--- src/rtl/filter_pkg.sv ---
// Shared beat types for the range filter / lane packer front end.
// Default-sized types; the top re-derives them locally for its own parameters.
package filter_pkg;

    localparam int LANES_DEFAULT     = 4;
    localparam int BIT_WIDTH_DEFAULT = 32;

    typedef logic [LANES_DEFAULT-1:0][BIT_WIDTH_DEFAULT-1:0] lane_data_t;
    typedef logic [LANES_DEFAULT-1:0]                        keep_mask_t;

    typedef struct packed {
        lane_data_t data;
        keep_mask_t keep;
    } beat_t;

endpackage

--- src/rtl/lane_beat_reg.sv ---
// Single-entry valid/ready output register for packed beats.
// slot_free tells the producer a load this cycle will not overwrite a live beat.
module lane_beat_reg
    import filter_pkg::*;
#(
    parameter type beat_type = beat_t
) (
    input  logic     clk,
    input  logic     rst,
    input  logic     load,
    input  beat_type beat_in,
    output beat_type beat,
    output logic     valid,
    input  logic     ready,
    output logic     slot_free
);

    always_ff @(posedge clk) begin
        if (rst) begin
            valid <= 1'b0;
            beat  <= '0;
        end else if (load) begin
            valid <= 1'b1;
            beat  <= beat_in;
        end else if (ready) begin
            valid <= 1'b0;
        end
    end

    assign slot_free = !valid || ready;

endmodule

--- src/rtl/range_filter_packer.sv ---
// Packs a scalar stream into LANES-wide beats with per-lane range keep bits.
// Beats with no kept lanes are dropped; seen/kept counters saturate.
module range_filter_packer
    import filter_pkg::*;
#(
    parameter int BIT_WIDTH   = 32,
    parameter int LANES       = LANES_DEFAULT,
    parameter int COUNT_WIDTH = 32
) (
    input  logic                   clk,
    input  logic                   rst,
    input  logic                   cfg_valid,
    input  logic [BIT_WIDTH-1:0]   cfg_lo,
    input  logic [BIT_WIDTH-1:0]   cfg_hi,
    input  logic                   in_valid,
    input  logic [BIT_WIDTH-1:0]   in_data,
    input  logic                   in_last,
    output logic                   in_ready,
    output logic                   out_valid,
    output logic [BIT_WIDTH-1:0]   out_data [0:LANES-1],
    output logic [LANES-1:0]       out_keep,
    input  logic                   out_ready,
    output logic [COUNT_WIDTH-1:0] seen_count,
    output logic [COUNT_WIDTH-1:0] kept_count
);

    localparam int IDX_W = (LANES > 1) ? $clog2(LANES) : 1;

    typedef logic [LANES-1:0][BIT_WIDTH-1:0] data_arr_t;
    typedef struct packed {
        data_arr_t        data;
        logic [LANES-1:0] keep;
    } beat_local_t;

    function automatic logic [COUNT_WIDTH-1:0] sat_inc(input logic [COUNT_WIDTH-1:0] v);
        return (&v) ? v : v + COUNT_WIDTH'(1);
    endfunction

    logic [BIT_WIDTH-1:0] lo, hi;
    logic [IDX_W-1:0]     idx;
    logic                 full;
    beat_local_t          asm_beat, comp_beat, load_beat, out_beat;
    logic                 accept, match, complete, drain_pending, slot_free, load;

    always_comb begin
        accept    = in_valid && !full;
        match     = (lo <= in_data) && (in_data <= hi);
        comp_beat = asm_beat;
        comp_beat.data[idx] = in_data;
        comp_beat.keep[idx] = match;
        complete      = accept && (in_last || (idx == IDX_W'(LANES - 1)));
        drain_pending = full && out_valid && out_ready;
        // A parked beat always takes the slot first; no accept can race it.
        load      = drain_pending || (complete && (|comp_beat.keep) && slot_free);
        load_beat = full ? asm_beat : comp_beat;
    end

    always_ff @(posedge clk) begin
        if (rst) begin
            lo         <= '0;
            hi         <= '1;
            idx        <= '0;
            full       <= 1'b0;
            asm_beat   <= '0;
            seen_count <= '0;
            kept_count <= '0;
        end else begin
            if (cfg_valid) begin
                lo <= cfg_lo;
                hi <= cfg_hi;
            end
            if (accept) begin
                seen_count <= sat_inc(seen_count);
                if (match) kept_count <= sat_inc(kept_count);
                if (complete) begin
                    idx <= '0;
                    if ((|comp_beat.keep) && !slot_free) begin
                        asm_beat <= comp_beat;
                        full     <= 1'b1;
                    end else begin
                        asm_beat <= '0;
                    end
                end else begin
                    idx      <= idx + IDX_W'(1);
                    asm_beat <= comp_beat;
                end
            end else if (drain_pending) begin
                asm_beat <= '0;
                full     <= 1'b0;
            end
        end
    end

    lane_beat_reg #(
        .beat_type(beat_local_t)
    ) u_out_reg (
        .clk      (clk),
        .rst      (rst),
        .load     (load),
        .beat_in  (load_beat),
        .beat     (out_beat),
        .valid    (out_valid),
        .ready    (out_ready),
        .slot_free(slot_free)
    );

    assign in_ready = !full;
    assign out_keep = out_beat.keep;

    always_comb begin
        for (int i = 0; i < LANES; i++) out_data[i] = out_beat.data[i];
    end

endmodule

--- config.mk ---
export PLATFORM = ihp-sg13g2
export DESIGN_NAME = range_filter_packer
export DESIGN_NICKNAME = d
export VERILOG_FILES = /design/src/rtl/filter_pkg.sv /design/src/rtl/lane_beat_reg.sv /design/src/rtl/range_filter_packer.sv
export SDC_FILE = /design/constraint.sdc
export NUM_CORES = 1
export LEC_CHECK = 0
export ABC_AREA = 1
export BUFFER_PORTS_ARGS = -buffer_cell sg13g2_buf_2
export CORE_UTILIZATION = 35
export DETAILED_ROUTE_END_ITERATION = 16
export SYNTH_ARGS = -nofsm -noshare
export SYNTH_HDL_FRONTEND = slang
export SYNTH_HIERARCHICAL = 1
export SYNTH_SLANG_ARGS = --single-unit
--- constraint.sdc ---
create_clock -name clk -period 1.9 [get_ports clk]
set_input_delay 0.095 -clock clk [delete_from_list [all_inputs] [get_ports clk]]
set_output_delay 0.095 -clock clk [all_outputs]
set_load 0.03 [all_outputs]
; Yosys cells after proc, flatten, opt, wreduce, memory -nomap -nowiden
; Index checks and enable logic that the tools add are counted.
[word_totals]
ff_bits = 396
word_cells = 70
[op_classes]
addsub = 3
magnitude_cmp = 4
n_eq_ne = 3
muxes = 18
bitwise_logic = 2
reduce_logical = 23
[op_table]
columns = operator, count
row1 = $mux 132, 5
row2 = $bwmux 128, 1
row3 = $add 32x1->32 const B, 2
row4 = $demux 32 s2, 1
row5 = $le 32x32->1, 2
row6 = $reduce_and 32->1, 2
row7 = $mux 32, 1
row8 = $logic_and 1x1->1, 9
row9 = $mux 1, 7
row10 = $reduce_and 3->1, 2
row11 = $bwmux 4, 1
row12 = $ne 2x1->1 const B, 2
row13 = $reduce_bool 2->1, 2
row14 = $reduce_or 4->1, 1
row15 = $logic_not 1->1, 3
row16 = $logic_or 1x1->1, 3
row17 = $lt 2x3->1 const B, 1
row18 = $add 2x1->2 const B, 1
row19 = $demux 1 s2, 1
row20 = $eq 2x2->1 const B, 1
row21 = $ge 2x1->1 const B, 1
row22 = $mux 2, 1
row23 = $not 1->1, 2
row24 = $reduce_and 2->1, 1

; Logic depth before layout (Yosys ltp)
; Gate-level depths: netlist (run 1).
[logic_depth]
depth_word = 10
ltp_mapped = 28
ltp_nobuf = 24

; By module
; The synthesis (run 1) kept the hierarchy.
[modules_own_cells]
columns = module, n_inst, cells_per_inst, area_each_um2
row1 = range_filter_packer, 1, 2294, 29973.3
row2 = lane_beat_reg, 1, 578, 11672.0

; Worst setup path before layout (run 1)
; OpenSTA, ideal clock, no wires.
[synth_timing]
path_type = register -> register
startpoint = register kept_count[0]
endpoint = register kept_count[18]
setup_ps = 127
arrival_time_ps = 2064
t_required_ps = 1773
path_slack_ps = -291
stages_incl_launch_ff = 21
n_path_buf = 4
cell_sequence = dfrbpq_1 > buf_8 > nand3_1 > nor2b_2 > nand2_2 > nor2b_2 > nand2_2 > nor2b_2 > nand4_1 > nor2_2 > nand3_1 > nor3_2 > nand4_1 > nor3_2 > nand3_1 > buf_4 > nand2_2 > buf_8 > buf_16 > nand2_2 > a21oi_2
[synth_via]
elab_chain_cells = 3
elab_cells_between_ends = 4
[synth_lines]
columns = element, line_no
row1 = "start, declared", range_filter_packer.sv:24  ; output logic [COUNT_WIDTH-1:0] kept_count
row2 = "start signal, assigned", range_filter_packer.sv:74  ; if (match) kept_count <= sat_inc(kept_count);
row3 = branches (longest 3 deep; another with $add 32x1->32), n/a
; Parallel ways; which one is timed is not known.
; A chain may end at the register's enable or synchronous reset.

; Final worst setup path (run 1)
[layout_timing]
startpoint = register hi[22]
endpoint = register asm_beat[22] (netlist bit)
[layout_via]
elab_chain_cells = 8
[layout_lines]
columns = element, line_no
row1 = "start, declared", range_filter_packer.sv:39  ; logic [BIT_WIDTH-1:0] lo, hi;
row2 = "start signal, assigned", range_filter_packer.sv:70  ; hi <= cfg_hi;
row3 = $le 32x32->1, range_filter_packer.sv:47  ; match = (lo <= in_data) && (in_data <= hi);
row4 = $logic_and 1x1->1, range_filter_packer.sv:47
row5 = $bwmux 4, range_filter_packer.sv:50  ; comp_beat.keep[idx] = match;
row6 = $reduce_or 4->1, range_filter_packer.sv:77  ; if ((|comp_beat.keep) && !slot_free) begin
row7 = $logic_and 1x1->1, range_filter_packer.sv:77
row8 = $mux 132, range_filter_packer.sv:77
row9 = $mux 132, range_filter_packer.sv:75  ; if (complete) begin
row10 = $mux 132, range_filter_packer.sv:72  ; if (accept) begin
row11 = "end signal, assigned", range_filter_packer.sv:78  ; asm_beat <= comp_beat;
row12 = "end signal, assigned", range_filter_packer.sv:85  ; asm_beat <= comp_beat;
row13 = "end, declared", range_filter_packer.sv:42  ; beat_local_t asm_beat, comp_beat, load_beat, out_beat;
; Every way passes these cells.

==> metrics.txt, run 1 <==
Core Area 0.117 mm^2; wirelength, routed 112 mm; total global routing overflow 0; status complete, but fails checks; PD cells 395 mW/mm^2; die area 0.144 mm^2; Layout area overhead 37.8%; TritonCTS Buffers 59; Final nets 4243; cell count along the critical path 22; Hold Path Class in2reg; Startpoint Class flop; DRC Markers 0; deepest clock path buffer count 3; Vias 22.5k; GP Congestion 0.541; Synth Register Bits 396; crit-path max cell delay 0.19 ns; worst hold margin 0.0534 ns; WP data arrival 2.36 ns; pin count of the biggest net entering global routing 9; Finished Layout Cells 4147; Worst slew margin 0.874; max-cap violation count 0; Ports 300; worst r2r src hi[22]; Worst Path Required 2.06 ns; Final Max Tran Viols 0; register area share after synthesis 0.466; PortBufs 299; Clock H-tree levels 3; DR iter-0 viols 1316; chip height 380 um; Setup CP Type reg2reg; Main synth FF type dfrbpq_1; dpl hpwl 88.0 mm; VDD IR max 10500 uV; Fmax 455 MHz; hold depth 3; most frequent cells in the layout buf_1, nand2_1, tiehi, dfrbpq_1, buf_2; antenna-violating nets left 0; CTS root buffer buf_16; Netlist cell types 37; vias in the first global route 22.4k; Well-Tap Cells 0; Tot GR Track Use 0.0971; max-fanout violation count 0; dpl ws -0.444 ns; Crit. Startpoint hi[22]; crit-path max FO 8; Post-Syn Area per Cell 14.5 um^2; clk sink count 396; Chip Width 380 um; CP max stage cell dfrbpq_2; Std-Cell Rows 90; Setup WS post-layout -0.300 ns; initial antenna violation count 1; crit-path cells xnor2_1 -> nand4_1 -> nor3_2 -> nand4_1 -> buf_2 -> nor2b_2 -> nand2_2 -> nand2_2 -> nand2_2 -> nand3_1 -> nand2_2 -> nor2_2 -> nand2_2 -> buf_1 -> buf_2 -> nand2_2 -> nand2_2 -> buf_16 -> buf_16 -> buf_16 -> nand3_1 -> a21oi_1; CP most frequent cell nand2_2; FF-to-FF setup slack -0.30 ns; yosys warns 4; area of the mapped netlist 0.0416 mm^2; minimum clock period 2.20 ns; Top delay family on crit path simple AND/OR/NAND/NOR gates; Worst Path Buf+Inv 6; crit path capture asm_beat[22]; share of layout cells above drive strength 1 0.244; final setup fails 329; fin util 0.489; Routed WL per cell 27.0 um; failing checks negative setup slack; Initial Util 0.355; Mapped Cells 2872; cell leakage power 4110 nW; total power draw 22.6 mW; iteration count of the initial detailed-routing pass 5; worst-margin pin slew 0.316 ns; CTS tree built; Clock transition at path regs 0.03 ns; unrepaired setup endpoints after global routing yes; Register-to-Register Path Depth 22; Worst Skew 0.00821 ns; routed vias/inst 5.42; commonest non-fill, non-tap cell in the layout buf_1; worst skew pair latency 0.30 ns; R2R Path End asm_beat[22]; crit path capture type flop; first-pass GRT wire length 161 mm; Placed Instances 3967; Final Hold Viols 0; Final Cycle Share 1.16
==> cells by family (layout without fill, tap and decap cells) <==
kind of cell | count (synthesis) | in the layout | share of synthesized area
muxes | 37 | 37 | 0.0161
AOI/OAI and AO/OA | 597 | 597 | 0.133
xor gates and xnor gates | 24 | 24 | 0.00837
and+or+nand+nor | 1325 | 1325 | 0.276
other | 2 | 397 | 0.000349
buffers and inverters | 491 | 1371 | 0.101
DFF | 396 | 396 | 0.466
==> cells in the mapped netlist, types with 2 or more instances <==
cell type | number | share of area
nand4_1 | 11 | 0.0029
buf_1 | 153 | 0.027
buf_16 | 12 | 0.013
nand2b_1 | 5 | 0.0011
tiehi | 2 | 0.00035
a221oi_1 | 3 | 0.0010
a21o_1 | 2 | 0.00061
nor2b_2 | 4 | 0.0012
inv_2 | 2 | 0.00035
nor2_2 | 91 | 0.024
dfrbpq_1 | 396 | 0.47
nand2_2 | 22 | 0.0058
buf_4 | 21 | 0.0073
nor3_1 | 87 | 0.019
nor3_2 | 85 | 0.033
a21oi_2 | 10 | 0.0035
nor4_1 | 3 | 0.00078
xnor2_1 | 17 | 0.0059
buf_2 | 28 | 0.0061
a21oi_1 | 248 | 0.054
xor2_1 | 7 | 0.0024
inv_1 | 249 | 0.033
o21ai_1 | 318 | 0.069
nor2_1 | 304 | 0.053
buf_8 | 25 | 0.014
nand3b_1 | 7 | 0.0021
and3_1 | 4 | 0.0012
mux2_1 | 37 | 0.016
and2_1 | 5 | 0.0011
nand2_1 | 496 | 0.086
nor2b_1 | 17 | 0.0037
nand3_1 | 181 | 0.039
a22oi_1 | 16 | 0.0042
==> sequential cells by signal (all words and copies together), names as in the netlist <==
| name | count |
|---|---|
| lo | 32 |
| kept_count | 32 |
| u_out_reg/beat | 132 |
| idx | 2 |
| u_out_reg/valid | 1 |
| seen_count | 32 |
| asm_beat | 132 |
| full | 1 |
| hi | 32 |
==> worst register-to-register path, stage by stage, from the launching register on <==
cell and delay [ns]:
dfrbpq_2 0.19, xnor2_1 0.10, nand4_1 0.16, nor3_2 0.12
nand4_1 0.11, buf_2 0.12, nor2b_2 0.10, nand2_2 0.07
nand2_2 0.04, nand2_2 0.09, nand3_1 0.07, nand2_2 0.07
nor2_2 0.08, nand2_2 0.07, buf_1 0.08, buf_2 0.07
nand2_2 0.04, nand2_2 0.07, buf_16 0.11, buf_16 0.10
buf_16 0.07, nand3_1 0.05, a21oi_1 0.08
==> worst min-delay path by stage <==
stage,startpoint,to
2_1_floorplan,cfg_lo[28],lo[28]
3_3_place_gp,cfg_lo[20],lo[20]
3_5_place_dp,cfg_lo[12],lo[12]
4_1_cts,cfg_lo[14],lo[14]
5_1_grt,cfg_hi[8],hi[8]
6_report,cfg_hi[7],hi[7]
==> layout make-up <==
cell class | instances | area (um^2)
fill | 6873 | 59900
sequential | 396 | 19400
multi-input combinational | 1983 | 19300
timing repair buffer | 1053 | 11400
clock buffer | 65 | 2950
tie | 396 | 2870
inverter | 252 | 1420
clock inverter | 1 | 10.9
antenna | 1 | 5.44
==> power breakdown <==
part	internal, mW	total (mW)	switching [mW]
logic	1.31	3.10	1.79
registers	11.8	11.9	0.164
clock network	4.97	7.63	2.66
==> metrics by stage <==
step | cell area (um^2) | TNS, ns
CTS | 54900 | -55.09
floorplan | 44500 | -5.23
global route | 57400 | -124.43
global placement | 50300 | -95.44
finish | 57400 | -71.97
detailed placement | 50300 | -100.71
==> timing repair <==
item	CTS	global route
endpoints found under the hold margin	43	0
endpoints found under the setup margin	318	330
gates cloned	0	0
pin swaps	29	118
setup buffers	41	32
gates resized for setup	95	308
hold buffers	44	0
==> metal layers <==
layer   GRT usage  vias up  wire length [um]
Metal4    0.00545       16              4990
Metal2      0.230    10100             57300
Metal3      0.159      528             49900
Metal5          0        -                36
Metal1          -    11800                 -
(Power assumes the default switching activity.)
==> run 2, diff against run 1 <==
==> constraint.sdc (replaced) <==
create_clock -name clk -period 2.1 [get_ports clk]
set_input_delay 0.105 -clock clk [delete_from_list [all_inputs] [get_ports clk]]
set_output_delay 0.105 -clock clk [all_outputs]
set_load 0.03 [all_outputs]
==> run 2 against run 1 <==
  * The flow still finishes with violations (negative setup slack)
  * Highest routed layer unchanged
  * Wire length down 1.9%
  * Global-route usage down 0.16 points
  * Total power down 9.7%
  * Hold slack worse by 0.0026 ns
==> metrics.txt, run 2 (same netlist as run 1, synthesis figures left out) <==
Final Max Tran Viols 0 (unchanged); VDD IR max 8170 uV (-22%); Clock transition at path regs 0.03 ns (about the same); deepest clock path buffer count 3 (unchanged); total global routing overflow 0 (unchanged); failing checks negative setup slack; Placed Area 0.0489 mm^2 (-2.7%); PD cells 364 mW/mm^2 (-7.7%); Vias 22.2k (-1.3%); Sequential Power Share 0.527 (about the same); Worst Skew 0.0125 ns (+0.00428 ns); Clock H-tree levels 3 (unchanged); initial antenna violation count 3 (+2); iteration count of the initial detailed-routing pass 5 (unchanged); hold worst-path end hi[22]; Comb pwr share 0.135 (-0.002); Fmax 460 MHz (+1.3%); Final Cycle Share 1.03 (-0.123); min-delay src cfg_hi[22]; worst r2r src hi[27]; DR iter-0 viols 1335 (+1.4%); worst-margin pin slew 0.365 ns (+0.0494 ns); Layout area overhead 34.8%; most frequent cells in the layout nand2_1, buf_1, tiehi, dfrbpq_1, buf_2; max-fanout violation count 0 (unchanged); crit path capture type flop; Setup WS post-layout -0.0725 ns (+0.228 ns); Well-Tap Cells 0 (unchanged); dpl hpwl 87.0 mm (-1.1%); R2R Path End u_out_reg/beat[119]; DRC Markers 0 (unchanged); clock share of power 0.338 (about the same); Routed WL per cell 27.4 um (+1.3%); Core Area 0.117 mm^2 (unchanged); crit-path max FO 8 (unchanged); Setup CP Type reg2reg; first-pass GRT wire length 159 mm (-1.7%); Initial Util 0.355 (unchanged); Tot GR Track Use 0.0955 (-0.00164); chip height 380 um (unchanged); Worst slew margin 0.854 (-0.0197); commonest non-fill, non-tap cell in the layout nand2_1; max-cap violation count 0 (unchanged); Worst Path Required 2.26 ns (+0.20 ns); vias in the first global route 22.1k (-1.5%); final setup fails 190 (-42%); Inserted Diodes 0 (-1); Startpoint Class flop; WP data arrival 2.33 ns (-0.03 ns); Final nets 4112 (-3.1%); routed vias/inst 5.53 (+2.0%); dpl ws -0.366 ns (+0.0785 ns); Internal 16.3 mW (-9.6%); wirelength, routed 110 mm (-1.9%); Metal4 wire length 5.92 mm (+18%); pin count of the biggest net entering global routing 9 (unchanged); cell leakage power 4170 nW (+1.7%); worst hold margin 0.0509 ns (-0.00256 ns); antenna-violating nets left 0 (unchanged); CTS tree built; Final Hold Viols 0 (unchanged); clk sink count 396 (unchanged); Final Cell Area 0.0561 mm^2 (-2.2%); Sw Share 0.203 (-0.000277); DRT Metal2 WL 54.8 mm (-4.3%); share of layout cells above drive strength 1 0.237 (-0.00700); Std-Cell Rows 90 (unchanged); TritonCTS Buffers 59 (unchanged); Register-to-Register Path Depth 23 (+4.5%); Ports 300 (unchanged); status complete, but fails checks; PortBufs 299 (unchanged); DR WL Metal3 49.3 mm (-1.2%); top flop regs asm_beat x132, u_out_reg/beat x132; GP Congestion 0.537 (-0.76%); FF-to-FF setup slack -0.07 ns (+0.23 ns); Chip Width 380 um (unchanged); worst skew pair latency 0.30 ns (about the same); switching power 4.16 mW (-9.8%); die area 0.144 mm^2 (unchanged); unrepaired setup endpoints after global routing yes; CTS root buffer buf_16; Hold Path Class in2reg; minimum clock period 2.17 ns (-0.0276 ns); hold depth 3 (unchanged)
[run 2: worst max-delay path by stage]
stage	startpoint	to	cells past startpoint
floorplan	kept_count[0]	kept_count[18]	20
global placement	in_data[3]	u_out_reg/beat[123]	20
detailed placement	in_data[30]	u_out_reg/beat[44]	25
CTS	lo[2]	u_out_reg/beat[119]	19
global route	hi[30]	u_out_reg/beat[112]	23
finish	hi[27]	u_out_reg/beat[119]	23
[run 2: worst max-delay path, cell delays in order, from the launching register on]
cell and delay [ns]:
dfrbpq_1 0.18, inv_2 0.05, nand2_2 0.03, o21ai_1 0.08, nor3_2 0.13, nand4_1 0.16
nor2_2 0.09, nor2b_2 0.16, nand2_2 0.07, nand2_2 0.03, nand2_2 0.09, nand3_1 0.07
nand2_2 0.07, nor2_2 0.08, nand2_2 0.07, inv_2 0.04, o21ai_1 0.10, buf_8 0.12
inv_16 0.05, buf_16 0.09, buf_16 0.07, buf_16 0.07, nor2_1 0.03, nor3_1 0.08
[run 2: power by group through the flow]
stage	sequential [mW]	clock [mW]	combinational, mW
after floorplan	11.0	0	1.24
after global placement	10.8	0	2.20
after detailed placement	10.9	0	2.23
after CTS	10.8	6.98	2.39
after global routing	10.8	7.26	3.00
final	10.8	6.91	2.76
[run 2: timing repair]
action	in CTS	in global routing
gates resized for setup	73	315
pin swaps	32	114
setup buffers	33	39
hold buffers	48	0
setup endpoints to repair	277	328
endpoints found under the hold margin	47	0
[run 2: cell type report]
cell class,instances,area (um^2)
Timing Repair Buffer,922,10500
Clock buffer,65,2950
Tie cell,396,2870
Inverter,252,1420
Fill cell,6932,61100
Clock inverter,1,10.9
Sequential cell,396,19400
Multi-Input combinational cell,1983,19000
[run 2: stage by stage]
step,instances,power [mW],util,TNS (ns)
2_1_floorplan,3266,12.3,-,-0.213
4_1_cts,3980,20.1,0.456,-0.237
5_1_grt,4015,21.1,0.479,-41.29
3_3_place_gp,3833,13.1,0.417,-37.42
3_5_place_dp,3835,13.1,0.417,-43.90
6_report,4015,20.5,0.479,-3.96
[run 2: layer usage]
metal,track usage,share of wire,vias up
Metal1,-,-,11600
Metal2,0.226,0.50,10000
Metal3,0.158,0.45,602
Metal4,0.00400,0.054,2
Metal5,0,0.000036,-
==> run 3, diff against run 2 <==
--- a/config.mk
+++ b/config.mk
@@ -5,10 +5,10 @@
 export SDC_FILE = /design/constraint.sdc
 export NUM_CORES = 1
 export LEC_CHECK = 0
-export ABC_AREA = 1
 export BUFFER_PORTS_ARGS = -buffer_cell sg13g2_buf_2
 export CORE_UTILIZATION = 35
 export DETAILED_ROUTE_END_ITERATION = 16
+export SKIP_CTS_REPAIR_TIMING = 1
 export SYNTH_ARGS = -nofsm -noshare
 export SYNTH_HDL_FRONTEND = slang
 export SYNTH_HIERARCHICAL = 1
==> run 3 against run 2 <==
  * The run still ends with negative setup slack unresolved
  * Cell count is 20% lower
  * Synthesized cell count is 25% lower
  * Design area down 10%
  * Critical path depth down 5
  * Non-clock buffer count down 161
  * Fmax decreased by 10%
  * Area after synthesis fell by 8.0%
  * Clock power down 0.9%
  * Clock-buffer cell count stayed put
  * Sequential power shrank 4%
  * Total power fell by 7.3%
==> metrics.txt, run 3 <==
Tot GR Track Use 0.0815 (-0.0140); first-pass GRT wire length 126 mm (-21%); Final Max Tran Viols 0 (unchanged); FILL cells 6400 (-7.7%); Layout area overhead 31.4%; total global routing overflow 0 (unchanged); GP Congestion 0.557 (+3.8%); fin util 0.463 (-0.0153); chip height 366 um (-3.7%); deepest clock path buffer count 3 (unchanged); worst r2r src hi[18]; hold depth 3 (unchanged); post-synth top area cell dfrbpq_1; Vias 16.7k (-25%); max-fanout violation count 0 (unchanged); total power draw 19.0 mW (-7.3%); die area 0.134 mm^2 (-7.3%); Fmax 413 MHz (-10%); Placed Instances 3091 (-19%); top flop regs asm_beat x132, u_out_reg/beat x132; Worst Path Required 2.27 ns (about the same); Clock transition at path regs 0.03 ns (about the same); Main synth FF type dfrbpq_1; worst skew pair latency 0.29 ns (about the same); dpl hpwl 69.1 mm (-21%); Inserted Diodes 0 (unchanged); yosys warns 4 (unchanged); Post-Syn Area per Cell 17.7 um^2 (+22%); clk sink count 396 (unchanged); crit-path max cell delay 0.31 ns (+0.13 ns); crit-path cells nand2b_1 -> buf_1 -> o21ai_1 -> a21o_1 -> a221oi_1 -> or2_1 -> nand4_1 -> a221oi_1 -> buf_2 -> buf_2 -> nor2_2 -> o21ai_1 -> buf_8 -> buf_16 -> buf_16 -> buf_16 -> nand2_1 -> a21oi_2; area of the mapped netlist 0.0383 mm^2 (-8.0%); Setup WS post-layout -0.321 ns (-0.249 ns); Routed WL per cell 27.0 um (-1.4%); Final Hold Viols 0 (unchanged); unrepaired setup endpoints after global routing yes; Mapped Cells 2161 (-25%); failing checks negative setup slack; VDD IR max 13300 uV (+63%); multi-input logic area 0.0165 mm^2 (-13%); pin count of the biggest net entering global routing 9 (unchanged); top post-synthesis cells by area dfrbpq_1, mux2_1, nand2_1; commonest non-fill, non-tap cell in the layout tiehi; PD cells 377 mW/mm^2 (+3.4%); sequential standard cell area 0.0194 mm^2 (about the same); Std-Cell Rows 87 (-3.3%); Chip Width 366 um (-3.7%); initial antenna violation count 0 (-3); CTS tree built; Worst slew margin 0.822 (-0.0321); Commonest cells post-synth dfrbpq_1, nand2_1, nand2b_1, mux2_1, o21ai_1; crit-path max FO 8 (unchanged); register area share after synthesis 0.506 (+0.0406); WP data arrival 2.59 ns (+0.26 ns); status complete, but fails checks; most frequent cells in the layout tiehi, dfrbpq_1, buf_2, buf_1, nand2_1; share of layout cells above drive strength 1 0.216 (-0.0202); vias in the first global route 17.9k (-19%); Worst Path Buf+Inv 7 (unchanged); setup_tns -67.65 ns (-63.69 ns); Top delay family on crit path compound AO/OA/AOI/OAI gates; worst hold margin 0.0623 ns (+0.0114 ns); Ports 300 (unchanged); hold worst-path end hi[5]; Final nets 3304 (-20%); min-delay src cfg_hi[5]; antenna-violating nets left 0 (unchanged); Core Area 0.109 mm^2 (-7.4%); Finished Layout Cells 3207 (-20%); iteration count of the initial detailed-routing pass 4 (-1); PortBufs 299 (unchanged); Netlist cell types 35 (-5.4%); wirelength, routed 86.6 mm (-21%); crit path capture type flop; Setup CP Type reg2reg; area share of the largest cell type after synthesis 0.506 (+0.0406); FF-to-FF setup slack -0.32 ns (-0.25 ns); routed vias/inst 5.22 (-5.7%); max-cap violation count 0 (unchanged); most frequent cell after synthesis dfrbpq_1; Final Cycle Share 1.15 (+0.118); CTS root buffer buf_16; Hold Path Class in2reg; Initial Util 0.353 (-0.00247); Synth Register Bits 396 (unchanged); R2R Path End u_out_reg/beat[69]; Well-Tap Cells 0 (unchanged); CP max stage cell nand4_1; DR iter-0 viols 673 (-50%); cell leakage power 3970 nW (-4.9%); worst-margin pin slew 0.446 ns (+0.0804 ns); Worst Skew 0.00662 ns (-0.00587 ns); minimum clock period 2.42 ns (+0.249 ns); Clock H-tree levels 3 (unchanged); final setup fails 292 (+54%); TritonCTS Buffers 59 (unchanged); Register-to-Register Path Depth 18 (-22%); DRC Markers 0 (unchanged); CP most frequent cell buf_16; Startpoint Class flop
-- run 3: cell count changes after synthesis, sizes merged, moves of 147 or more --
cell / change
inv: -208
nand2: -186
nand2b: +214
nand3: -147
nor2: -302
nor3: -149
o21ai: -179
-- run 3: worst max path at each step --
| stage | to | start | cells past startpoint | slack, ns |
|---|---|---|---|---|
| global route | u_out_reg/beat[49] | hi[18] | 18 | -0.47 |
| global placement | u_out_reg/beat[56] | in_data[18] | 19 | -0.66 |
| detailed placement | u_out_reg/beat[115] | in_data[18] | 19 | -0.74 |
| floorplan | u_out_reg/beat[101] | lo[8] | 17 | 0.003 |
| finish | u_out_reg/beat[69] | hi[18] | 18 | -0.32 |
| CTS | u_out_reg/beat[108] | hi[18] | 17 | -0.68 |
-- run 3: per-layer routing --
layer	GRT usage	wire, um
Metal2	0.184	44500
Metal3	0.145	41200
Metal4	0.0000630	981
Metal5	0	0
-- run 3: per-stage QoR --
stage | setup WS (ns) | instance area [um^2]
detailed placement | -0.744 | 45300
floorplan | 0.00333 | 41200
global placement | -0.657 | 45300
finish | -0.321 | 50300
global route | -0.475 | 50300
CTS | -0.684 | 48200
-- run 3: where the power goes --
part	switching [mW]	internal (mW)
Sequential	0.0643	10.4
Clock	2.35	4.50
Combinational	0.851	0.830
Total	3.26	15.7
-- run 3: area by class of cell --
class,count,share of cell area
clock buffers,65,0.0586
clock inverters,1,0.000216
inverters,44,0.00476
multi-input cells,1544,0.327
flip-flops and latches,396,0.385
tie cells,396,0.0571
repair buffers,761,0.166
-- run 3: worst reg2reg max path: stages, from the launching register on --
cell and delay [ns]:
dfrbpq_2 0.19, nand2b_1 0.09, buf_1 0.08, o21ai_1 0.07
a21o_1 0.11, a221oi_1 0.15, or2_1 0.13, nand4_1 0.31
a221oi_1 0.18, buf_2 0.15, buf_2 0.09, nor2_2 0.03
o21ai_1 0.18, buf_8 0.17, buf_16 0.10, buf_16 0.08
buf_16 0.06, nand2_1 0.07, a21oi_2 0.06
-- run 3: cell families (layout without fill, tap and decap cells) --
| logic type | Yosys count | count (layout) | share of synthesized area |
|---|---|---|---|
| buffers and inverters | 219 | 871 | 0.0711 |
| and+or+nand+nor | 913 | 913 | 0.203 |
| DFF | 396 | 396 | 0.506 |
| xor gates and xnor gates | 68 | 68 | 0.0258 |
| AOI/OAI and AO/OA | 394 | 394 | 0.113 |
| other | 2 | 396 | 0.000379 |
| muxes | 169 | 169 | 0.0800 |
